--- config.mk ---
export PLATFORM = ihp-sg13g2
export DESIGN_NAME = instr_fetch_unit
export DESIGN_NICKNAME = d
export VERILOG_FILES = /design/src/rtl/instr_fetch_unit.sv
export SDC_FILE = /design/constraint.sdc
export NUM_CORES = 1
export LEC_CHECK = 0
export ABC_AREA = 1
export BUFFER_PORTS_ARGS = -buffer_cell sg13g2_buf_2
export CAP_MARGIN = 40
export CORE_MARGIN = 20
export CORE_UTILIZATION = 50
export DETAILED_ROUTE_END_ITERATION = 8
export PLACE_DENSITY_LB_ADDON = 0.15
export SYNTH_ARGS = -nofsm -noshare
export SYNTH_HDL_FRONTEND = slang
export SYNTH_SLANG_ARGS = --single-unit
--- constraint.sdc ---
create_clock -name clk -period 3.9 [get_ports clk]
set_clock_uncertainty 0.05 [all_clocks]
set_input_delay 0.195 -clock clk [delete_from_list [all_inputs] [get_ports clk]]
set_output_delay 0.195 -clock clk [all_outputs]
set_load 0.05 [all_outputs]
--- src/rtl/instr_fetch_unit.sv ---
// Instruction fetch stage: PC, req/ready fetch from instruction memory, instruction register.
// Optional performance counters (retires, stalled cycles) are built when IFETCH_PERF_EN is defined.
module instr_fetch_unit #(
    parameter logic [31:0] RESET_PC = 32'h0000_0000
) (
    input  logic        clk,
    input  logic        reset,
    output logic        imem_req,
    output logic [31:0] imem_addr,
    input  logic        imem_ready,
    input  logic [31:0] imem_rdata,
    input  logic        stall,
    input  logic        branch,
    input  logic        zero,
    input  logic        jump,
    output logic        instr_valid,
    output logic [31:0] instr,
    output logic [5:0]  op_out,
    output logic [5:0]  func_out,
    output logic [31:0] pc_out,
    output logic [31:0] pc_plus4,
    output logic [31:0] fetch_count,
    output logic [31:0] stall_cycles
);

    typedef enum logic [1:0] {
        IDLE,
        REQ,
        VALID
    } state_t;

    localparam logic [31:0] RESET_PC_ALIGNED = {RESET_PC[31:2], 2'b00};

    state_t      state;
    state_t      state_next;
    logic [31:0] pc;
    logic [31:0] pc_next;
    logic [31:0] instr_reg;
    logic [31:0] branch_target;
    logic [31:0] jump_target;
    logic        load;
    logic        retire;

    always_ff @(posedge clk or posedge reset) begin
        if (reset) begin
            state <= IDLE;
        end else begin
            state <= state_next;
        end
    end

    always_comb begin
        state_next = state;
        imem_req   = 1'b0;
        load       = 1'b0;
        retire     = 1'b0;
        case (state)
            IDLE: begin
                state_next = REQ;
            end
            REQ: begin
                imem_req = 1'b1;
                if (imem_ready) begin
                    load       = 1'b1;
                    state_next = VALID;
                end
            end
            VALID: begin
                if (!stall) begin
                    retire     = 1'b1;
                    state_next = REQ;
                end
            end
            default: begin
                state_next = IDLE;
            end
        endcase
    end

    // Jump outranks a taken branch; both targets are relative to the retiring instruction.
    always_comb begin
        branch_target = pc_plus4 + {{14{instr_reg[15]}}, instr_reg[15:0], 2'b00};
        jump_target   = {pc_plus4[31:28], instr_reg[25:0], 2'b00};
        if (jump) begin
            pc_next = jump_target;
        end else if (branch && zero) begin
            pc_next = branch_target;
        end else begin
            pc_next = pc_plus4;
        end
    end

    always_ff @(posedge clk or posedge reset) begin
        if (reset) begin
            pc <= RESET_PC_ALIGNED;
        end else if (retire) begin
            pc <= pc_next;
        end
    end

    always_ff @(posedge clk or posedge reset) begin
        if (reset) begin
            instr_reg <= 32'h0;
        end else if (load) begin
            instr_reg <= imem_rdata;
        end
    end

    assign pc_out      = pc;
    assign imem_addr   = pc;
    assign pc_plus4    = pc + 32'd4;
    assign instr       = instr_reg;
    assign instr_valid = (state == VALID);
    assign op_out      = instr_reg[31:26];
    assign func_out    = instr_reg[5:0];

`ifdef IFETCH_PERF_EN
    logic [31:0] fetch_cnt;
    logic [31:0] stall_cnt;

    always_ff @(posedge clk or posedge reset) begin
        if (reset) begin
            fetch_cnt <= 32'h0;
            stall_cnt <= 32'h0;
        end else begin
            if (retire) begin
                fetch_cnt <= fetch_cnt + 32'd1;
            end
            if ((state == VALID) && stall) begin
                stall_cnt <= stall_cnt + 32'd1;
            end
        end
    end

    assign fetch_count  = fetch_cnt;
    assign stall_cycles = stall_cnt;
`else
    assign fetch_count  = 32'h0;
    assign stall_cycles = 32'h0;
`endif

endmodule

### Word level (Yosys, flattened, before mapping)

Cells that the tools add are included.
W data, S select, Z words.

| storage, ports and cells | value |
|---|---|
| register bits after elaboration | 66 |
| input bits | 39 |
| output and inout port bits | 206 |
| logic and storage cells | 22 |

| operators by class | value |
|---|---|
| $add $sub $neg | 2 |
| equality and inequality tests | 4 |
| mux-type cells | 10 |
| reduce and logical (&&, ||, !) cells | 3 |

Operators with widths:

| cell | number |
|---|---|
| $mux W32 | 2 |
| $add A32 B3 Y32 const B | 1 |
| $add A32 B32 Y32 | 1 |
| $pmux W2 S3 | 1 |
| $mux W1 | 5 |
| $mux W2 | 2 |
| $ne A2 B2 Y1 const B | 2 |
| $eq A2 B1 Y1 const B | 1 |
| $eq A2 B2 Y1 const B | 1 |
| $logic_not A2 Y1 | 1 |
| $reduce_and A2 Y1 | 1 |
| $logic_and A1 B1 Y1 | 1 |

### Longest topological paths before layout

Gate-level depths: netlist (run 1).

| logic depth | value |
|---|---|
| depth in word-level cells | 4 |
| depth in mapped cells | 36 |
| gate-level depth less buffers | 35 |

### Worst setup path before layout (run 1)

No wires, ideal clock.

| timing path | value |
|---|---|
| kind | reg-to-reg |
| start | register pc[2] (netlist: imem_addr[2]) |
| end | register pc[30] (netlist: imem_addr[30]) |
| arrival | 3.554 ns |
| data required time | 3.730 ns |
| setup slack | 0.176 ns |
| stages on the path, launching flop included | 27 |
| clock period less this slack | 3.724 ns |
| cells stage by stage | dfrbpq_1 -> buf_8 -> nand3_1 -> nor2_2 -> nand4_1 -> nor4_2 -> nand3_1 -> nor3_2 -> nand3_1 -> nor3_2 -> nand3_1 -> nor3_2 -> nand3_1 -> inv_1 -> nand2_2 -> xnor2_1 -> xnor2_1 -> nor2_1 -> nand2_1 -> nand2_2 -> nand2_2 -> nand2_2 -> o21ai_1 -> xnor2_1 -> nand2_1 -> nand2b_1 -> nand2_1 |

| between the ends | value |
|---|---|
| word-level cells in the longest chain between the ends | 4 |

Ends and longest elaborated chain:

| element | line | text |
|---|---|---|
| start: declaration | 36 | `logic [31:0] pc;` |
| start signal: assignment | 97 | `pc <= pc_next;` |
| $add A32 B3 Y32 | 111 | `assign pc_plus4 = pc + 32'd4;` |
| named net pc_plus4[27] | 21 | `output logic [31:0] pc_plus4,` |
| $add A32 B32 Y32 | 82 | `branch_target = pc_plus4 + {{14{instr_reg[15]}}, instr_reg[15:0], 2'b00};` |
| $mux W32 | 86 | `end else if (branch && zero) begin` |
| $mux W32 | 84 | `if (jump) begin` |

The timed path passes the listed nets, and every way through them passes these cells.
A chain may end at the register's enable or synchronous reset.

### Final worst setup path (run 1)

| timing path | value |
|---|---|
| start | register pc[3] (netlist: imem_addr[3]) |
| end | output pc_plus4[31] |

| between the ends | value |
|---|---|
| word-level cells in the longest chain between the ends | 1 |

Ends and longest elaborated chain:

| element | line |
|---|---|
| $add A32 B3 Y32 | 111 |
| end: declaration | 21 |

No other way between the ends.

==> flow_metrics.tcl, run 1 <==
set metrics [dict create \
    sequentialPowerShare_pct 28.6 \
    power_leakage_uw 0.438 \
    post-route-drc-count 0 \
    io_buffers 174 \
    synth-xor-area-share_pct 6.16 \
    finalCritPeriodShare_pct 94.4 \
    path_delay_family "simple AND/OR/NAND/NOR gates" \
    max-cap-violations 0 \
    grt_pass1_wl_um 37000 \
    clk_pin_slew_ns 0.03 \
    ys_seq_area_share_pct 35.0 \
    crit_buf_inv 6 \
    postSynthCellCount 752 \
    powerDensity_nw_per_um2 465 \
    fmax_mhz 272 \
    cp_max_fo 7 \
    cts-resized-gates 0 \
    synth_area_um2 8960 \
    synth_compound_area_share_pct 13.0 \
    cp-end-kind "output port" \
    wl_per_cell_um 25.6 \
    die_h_um 174 \
    die_area_um2 30200 \
    cts_root_buffer "buf_4" \
    critPathSlowestCell "dfrbpq_1" \
    p_clk_share_pct 9.5 \
    ant_nets 0 \
    nNetsFinal 998 \
    cts_tree "built" \
    drv_fanout 1 \
    diodes 0 \
    ios 245 \
    drt_iter0_drc 301 \
    placed_cell_area_um2 10300 \
    htree_num_levels 4 \
    place_inst 897 \
    clk_latency_ns 0.33 \
    initial_utilization_pct 52.2 \
    grt_pass1_vias 5222 \
    synth_area_per_cell_um2 11.9 \
    cts_buffers 17 \
    maxSlewViolCount 0 \
    crit_required_ns 3.65 \
    crit_arrival_ns 3.44 \
    num_vias 5278 \
    tap_cells 0 \
    power_switching_uw 2700 \
    largest_reg_flops 32 \
    final_common_cell "buf_2" \
    utilization_pct 66.0 \
    synthMuxAreaShare_pct 3.44 \
    crit_type "flop to output port" \
    slowest_delay_ns 0.25 \
    coreArea_um2 17100 \
    swShare_pct 51.2 \
    drt_pass1_iterations 5 \
    setup_viol_count_final 0 \
    fin_cells 957 \
    yosys.area_share.simple_pct 25.5 \
    period_needed_ns 3.68 \
    yosysWarningCount 1 \
    cts_buffer_depth 2 \
    wirelength_um 24500 \
    place.gp.congestion 0.600 \
    min_path_type "input pin to flop" \
    die_x_um 174 \
    violations "max-fanout violations" \
    layout_common_cells "175 x buf_2, 123 x nand2_1, 93 x inv_1" \
    drive_gt1_share_pct 21.7 \
    grt_usage_pct 10.7 \
    antenna_found_initial 0 \
    hpwl_um 19600 \
    overflow 0 \
    path_cells "nand3_1, nor2_2, nand4_1, buf_2, nor4_2, nand3_1, nor3_2, nand3_1, nor3_2, nand3_1, buf_4, nor3_2, nand3_1, inv_1, nand2_2, nor2_2, inv_1, nor3_2, nand2_1, xor2_1, inv_1, buf_2" \
    vdd_drop_max_uv 24400 \
    internal_power_uw 2570 \
    ys_types 28 \
    status "finished with violations" \
    clock-sinks 64 \
    cp-start-kind "flop" \
    relSlewSlack_pct 83.5 \
    num_rows 34 \
    ys_ff_latch 64 \
    comb_power_share_pct 61.8 \
    synthToLayoutAreaGrowth_pct 26.4 \
    synth_comb_area_leader "simple AND/OR/NAND/NOR gates" \
    grt_max_degree 17 \
    crit_top_cell "nand3_1" \
    worstMarginPinSlew_ns 0.413 \
    hold_viol 0 \
    vias_per_cell 5.52 \
    final_area_um2 11300 \
]
-- what timing repair did --
action | in CTS | in global routing
hold buffers | 28 | 5
setup buffers | 2 | 8
endpoints found under the setup margin | 2 | 9
pin swaps | 1 | 6
hold endpoints to repair | 28 | 5
-- worst register-to-register path, delay by kind of cell, from the launching register on --
family          cells  stage delay, ns
buf+inv             5            0.47
xor+xnor            1            0.17
flops               1            0.25
simple gates       20            2.42
compound gates      1            0.12
-- metal layers --
layer | share of wire (%) | GRT usage, % | wire length (um) | vias up
Metal5 | 0.049 | 0 | 12 | -
Metal3 | 44 | 16.8 | 10800 | 170
Metal4 | 3.8 | 0.209 | 931 | 4
Metal1 | - | - | - | 2675
Metal2 | 52 | 27.0 | 12700 | 2429
-- metrics by stage --
stage / hold WS, ns / setup TNS [ns] / power [uW] / worst slack (ns)
2_1_floorplan: 0.254 / 0 / 3950 / 0.176
3_3_place_gp: 0.267 / 0 / 4670 / 0.296
3_5_place_dp: 0.275 / 0 / 4720 / 0.112
4_1_cts: 0.00170 / 0 / 5250 / 0.0780
5_1_grt: 0.0179 / -0.00627 / 5570 / -0.00627
6_report: 0.0267 / 0 / 5270 / 0.219
-- final cells by class --
class,instances,area (um^2)
Sequential cell,64,3140
Clock buffer,17,392
Tie cell,70,508
Fill cell,891,5830
Timing Repair Buffer,254,2470
Multi-Input combinational cell,458,4300
Inverter,94,513
-- cells in the mapped netlist --
library cell | n | area share, %
nor3_2 | 4 | 0.73
a21oi_1 | 47 | 4.8
nor2_1 | 83 | 6.7
xor2_1 | 6 | 0.97
buf_1 | 133 | 11
inv_2 | 1 | 0.081
nand2_2 | 6 | 0.73
a221oi_1 | 8 | 1.3
nand2b_1 | 10 | 1.0
mux2_1 | 17 | 3.4
tielo | 1 | 0.081
a22oi_1 | 13 | 1.6
dfrbpq_1 | 64 | 35
nand3_1 | 30 | 3.0
nor4_2 | 1 | 0.24
buf_8 | 1 | 0.26
xnor2_1 | 32 | 5.2
buf_2 | 1 | 0.10
nor2b_1 | 7 | 0.71
nand3b_1 | 3 | 0.43
a21o_1 | 4 | 0.57
and2_1 | 4 | 0.41
nand4_1 | 6 | 0.73
inv_1 | 93 | 5.7
nor2_2 | 3 | 0.36
nand2_1 | 123 | 10
nor3_1 | 4 | 0.41
o21ai_1 | 47 | 4.8
-- power by group through the flow --
stage               sequential (uW)  combinational, uW  clock [uW]
detailed placement             1510               3210           0
finish                         1510               3260         502
floorplan                      1960               2000           0
CTS                            1510               3240         507
global route                   1540               3490         534
global placement               1500               3170           0
-- kinds of logic after synthesis --
family                 count (synthesis)
multiplexers                          17
buffers and inverters                229
other                                  1
XOR/XNOR                              38
flip-flops                            64
AO/OA/AOI/OAI                        119
AND/OR/NAND/NOR                      284
-- final timing paths --
kind / slack, ns / end / from / cells after the start
setup / recovery: 0.22 / pc_plus4[31] / imem_addr[3] / 22
hold / removal: 0.03 / instr[15] / imem_rdata[15] / 3
setup reg to reg: 0.30 / imem_addr[31] / imem_addr[3] / 27
hold reg to reg: 0.28 / instr[30] / instr[30] / 1
max in group asynchronous: 2.55 / imem_addr[2] / reset / 6
min in group asynchronous: 0.21 / instr[27] / reset / 2
(Power assumes the default switching activity.)
==> run 2, diff against run 1 <==
- CORE_UTILIZATION: 50 -> 46
- clock period: 3.9 -> 3.2 ns (I/O delays scaled with it)
==> flow_metrics.tcl, run 2 (same netlist as run 1, synthesis figures left out) <==
set metrics [dict create \
    min_path_type "input pin to flop" \
    io_buffers 174 \
    status "finished with violations" \
    setup_viol_count_final 1 \
    worst_slack_ns -0.0515 \
    clk_latency_ns 0.30 \
    period_needed_ns 3.25 \
    hold_viol 0 \
    cts_buffers 17 \
    drv_fanout 1 \
    crit_type "flop to flop" \
    die_h_um 180 \
    cp-end-kind "flop" \
    synthToLayoutAreaGrowth_pct 35.1 \
    max-cap-violations 0 \
    final_area_um2 12100 \
    hold_ws_ns 0.0189 \
    ios 245 \
    final_common_cell "buf_2" \
    dr_wl_metal4_um 632 \
    worstMarginPinSlew_ns 0.355 \
    wirelength_um 25100 \
    utilization_pct 63.9 \
    num_rows 36 \
    cp_max_fo 4 \
    power_leakage_uw 0.510 \
    violations "max-fanout violations, negative setup slack" \
    fmax_mhz 308 \
    drt_pass1_iterations 4 \
    ant_nets 0 \
    drive_gt1_share_pct 24.1 \
    crit_required_ns 3.32 \
    diodes 0 \
    tap_cells 0 \
    wl_metal2_um 13000 \
    clock-sinks 64 \
    crit_buf_inv 8 \
    overflow 0 \
    crit_arrival_ns 3.38 \
    metal3WireLength_um 11500 \
    layout_common_cells "179 x buf_2, 114 x nand2_1, 91 x inv_1" \
    maxSlewViolCount 0 \
    initial_utilization_pct 47.3 \
    fin_cells 995 \
    post-route-drc-count 0 \
    rsz0062_at_grt "true" \
    nNetsFinal 1036 \
    cp-start-kind "flop" \
    placed_cell_area_um2 10400 \
    slowest_delay_ns 0.20 \
    wl_per_cell_um 25.2 \
    vdd_drop_max_uv 8970 \
    powerDensity_nw_per_um2 583 \
    grt_usage_pct 9.95 \
    grt_max_degree 17 \
    path_delay_family "simple AND/OR/NAND/NOR gates" \
    cts_root_buffer "buf_8" \
    cts_buffer_depth 2 \
    num_vias 5248 \
    grt_pass1_wl_um 35900 \
    drt_iter0_drc 348 \
    critPathSlowestCell "dfrbpq_2" \
    coreArea_um2 18900 \
    clk_pin_slew_ns 0.03 \
    cts_tree "built" \
    place_inst 906 \
    relSlewSlack_pct 85.8 \
    antenna_found_initial 0 \
    die_area_um2 32200 \
    htree_num_levels 4 \
    place.gp.congestion 0.577 \
    hpwl_um 19900 \
    nFillCells 1010 \
    die_x_um 180 \
    finalCritPeriodShare_pct 102 \
    largest_reg_flops 32 \
    crit_top_cell "buf_1" \
    grt_pass1_vias 5158 \
    vias_per_cell 5.27 \
]
## run 2: cell count changes in the layout (fill, tap and decap cells not counted), moves of 8 or more
| cell | before | now |
|---|---|---|
| nor2_2 | 3 | 11 |
| nand2_2 | 6 | 15 |
| nand2_1 | 123 | 114 |
| nor2_1 | 83 | 75 |
| buf_1 | 45 | 77 |
| buf_16 | 0 | 16 |
| buf_8 | 16 | 4 |
## run 2: final cells by class
| cell class | instances | area, um^2 | share of cell area [%] |
|---|---|---|---|
| clock buffers | 17 | 749 | 6.19 |
| multi-input cells | 458 | 4390 | 36.3 |
| inverters | 94 | 517 | 4.27 |
| flip-flops and latches | 64 | 3140 | 25.9 |
| repair buffers | 292 | 2790 | 23.1 |
| tie cells | 70 | 508 | 4.20 |
## run 2: worst paths after layout
| check | from | endpoint | slack, ns | cells past startpoint |
|---|---|---|---|---|
| min | imem_rdata[1] | instr[1] | 0.02 | 3 |
| min reg2reg | instr[19] | instr[19] | 0.28 | 1 |
| max | imem_addr[4] | imem_addr[26] | -0.05 | 28 |
| max in group asynchronous | reset | instr[2] | 2.24 | 5 |
| max reg2reg | imem_addr[4] | imem_addr[26] | -0.05 | 28 |
| min in group asynchronous | reset | imem_addr[21] | 0.09 | 2 |
## run 2: per-layer routing
metal / up-vias / part of all wire, % / track usage [%]
Metal1: 2755 / - / -
Metal2: 2379 / 52 / 24.2
Metal3: 114 / 46 / 16.4
Metal4: 0 / 2.5 / 0.0995
Metal5: - / 0 / 0
## run 2: what timing repair did
action,in CTS,in global routing
hold buffers,30,3
endpoints found under the hold margin,30,3
endpoints found under the setup margin,2,12
pin swaps,1,31
resized for setup,0,35
setup buffers,2,37
## run 2: power breakdown
part           switching (uW)  internal, uW
clock network             292           747
logic                    2900          1280
registers                 237          1600
total                    3430          3630
## run 2: per-stage QoR
stage	worst slack, ns	total power (uW)	TNS, ns
final	-0.0515	7050	-0.0515
after global routing	-0.251	7460	-1.35
after CTS	0.00570	6860	0
after detailed placement	0.0248	5770	0
after global placement	0.241	5720	0
after floorplan	-0.523	4830	-2.60
## run 2: tightest hold or removal path, cell delays in order
cell,delay [ns]
buf_2,0.06
nor2_1,0.06
a21oi_1,0.04
==> run 3, diff against run 2 <==
- PLACE_DENSITY: not set -> 0.91
- PLACE_DENSITY_LB_ADDON: 0.15 -> not set
==> flow_metrics.tcl, run 3 (same netlist as run 1, synthesis figures left out) <==
set metrics [dict create \
    status "finished with violations" \
    violations "max-fanout violations" \
    layout_common_cells "180 x buf_2, 112 x nand2_1, 89 x inv_1" \
    drv_fanout 1 \
    ios 245 \
    htree_num_levels 4 \
    reg2reg_slack_ns 0.01 \
    overflow 0 \
    clk_latency_ns 0.29 \
    die_h_um 180 \
    grt_usage_pct 10.4 \
    cts_root_buffer "buf_8" \
    min_path_type "input pin to flop" \
    ant_nets 0 \
    antenna_found_initial 0 \
    nNetsFinal 1037 \
    tap_cells 0 \
    rsz0062_at_grt "true" \
    r2r-end "imem_addr[30]" \
    cp_max_fo 3 \
    vdd_drop_max_uv 4800 \
    whs_path_depth 2 \
    power_leakage_uw 0.524 \
    hold_end "instr[24]" \
    nFillCells 950 \
    grt_pass1_wl_um 37200 \
    initial_utilization_pct 47.3 \
    worstMarginPinSlew_ns 0.325 \
    startpoint "imem_addr[4]" \
    dpl_worst_slack_ns -0.166 \
    setup_viol_count_final 0 \
    hold_ws_ns 0.0224 \
    fmax_mhz 314 \
    max-cap-violations 0 \
    place.gp.congestion 0.604 \
    final_common_cell "buf_2" \
    drt_pass1_iterations 5 \
    clock-sinks 64 \
    multi_input_area_um2 4400 \
    hold_viol 0 \
    coreArea_um2 18900 \
    cts_buffers 17 \
    finalCritPeriodShare_pct 99.6 \
    regArea_um2 3140 \
    maxSlewViolCount 0 \
    crit_type "flop to flop" \
    cts_tree "built" \
    grt_max_degree 17 \
    min-delay-start "imem_rdata[24]" \
    cp-end-kind "flop" \
    grt_pass1_vias 5155 \
    relSlewSlack_pct 87.0 \
    cp-start-kind "flop" \
    crit_arrival_ns 3.31 \
    drive_gt1_share_pct 24.4 \
    num_rows 36 \
    largest_reg_flops 32 \
    regToRegStartpoint "imem_addr[4]" \
    period_needed_ns 3.19 \
    synthToLayoutAreaGrowth_pct 34.9 \
    io_buffers 174 \
    worst_slack_ns 0.0135 \
    wirelength_um 26900 \
    hpwl_um 20100 \
    diodes 0 \
    num_vias 5602 \
    die_x_um 180 \
    die_area_um2 32200 \
    vias_per_cell 5.62 \
    wl_per_cell_um 27.0 \
    rr_worst_depth 25 \
    clk_pin_slew_ns 0.03 \
    powerDensity_nw_per_um2 594 \
    cts_buffer_depth 2 \
    post-route-drc-count 0 \
    drt_iter0_drc 387 \
    crit_required_ns 3.32 \
]
-- run 3: how the worst max path moves through the flow --
| stage | endpoint | slack [ns] | cells past startpoint |
|---|---|---|---|
| after floorplan | imem_addr[30] | -0.52 | 26 |
| after global placement | imem_addr[30] | 0.09 | 25 |
| after detailed placement | imem_addr[30] | -0.17 | 25 |
| after CTS | imem_addr[31] | 0.009 | 28 |
| after global routing | imem_addr[30] | -0.25 | 25 |
| final | imem_addr[30] | 0.01 | 25 |
-- run 3: power by group --
part | total (uW) | switching, uW | internal [uW]
combinational | 4290 | 3000 | 1290
clock | 1030 | 287 | 746
sequential | 1860 | 253 | 1600
total | 7180 | 3540 | 3630
-- run 3: cell type report --
cell class              count  share of cell area, %
multi-input cells         458                   36.4
flip-flops and latches     64                   26.0
repair buffers            293                   22.9
clock buffers              17                   6.20
inverters                  94                   4.31
tie cells                  70                   4.20
-- run 3: timing repair --
item                                    CTS  global route
gates cloned                              0             0
setup buffers                             9            39
endpoints found under the hold margin    26             5
hold buffers                             26             5
resized for setup                         0            35
endpoints found under the setup margin    9            15
pin swaps                                 8            30
-- run 3: critical path, stage by stage (launching register included) --
cell and delay [ns]:
dfrbpq_2 0.19, nand3_1 0.14, nor2_2 0.11, nand4_1 0.17, nor4_2 0.17, nand3_1 0.14
nor3_2 0.10, nand3_1 0.13, nor3_2 0.11, nand3_1 0.19, nor3_2 0.18, nand3_1 0.17
inv_1 0.08, nand2_2 0.07, xnor2_1 0.19, buf_1 0.13, buf_1 0.09, a21oi_2 0.07
nand2_2 0.08, nand2_2 0.05, nand2_2 0.06, o21ai_1 0.13, xnor2_1 0.12, nand2_1 0.06
nand2b_1 0.05, nand2_1 0.04
-- run 3: routing by layer --
layer,wire length [um],GRT usage [%],vias up
Metal5,0,0,-
Metal4,1960,0.725,0
Metal3,10400,14.9,316
Metal2,14500,27.6,2519
Metal1,-,-,2767
-- run 3: through the flow --
step	area (um^2)	power, uW	utilization (%)	instances	setup TNS (ns)
after floorplan	9470	4830	-	821	-2.60
after global placement	10400	5700	54.7	902	0
after detailed placement	10400	5800	54.7	902	-0.402
after CTS	11600	6900	61.2	954	0
after global routing	12100	7540	63.8	996	-1.08
final	12100	7180	63.8	996	0
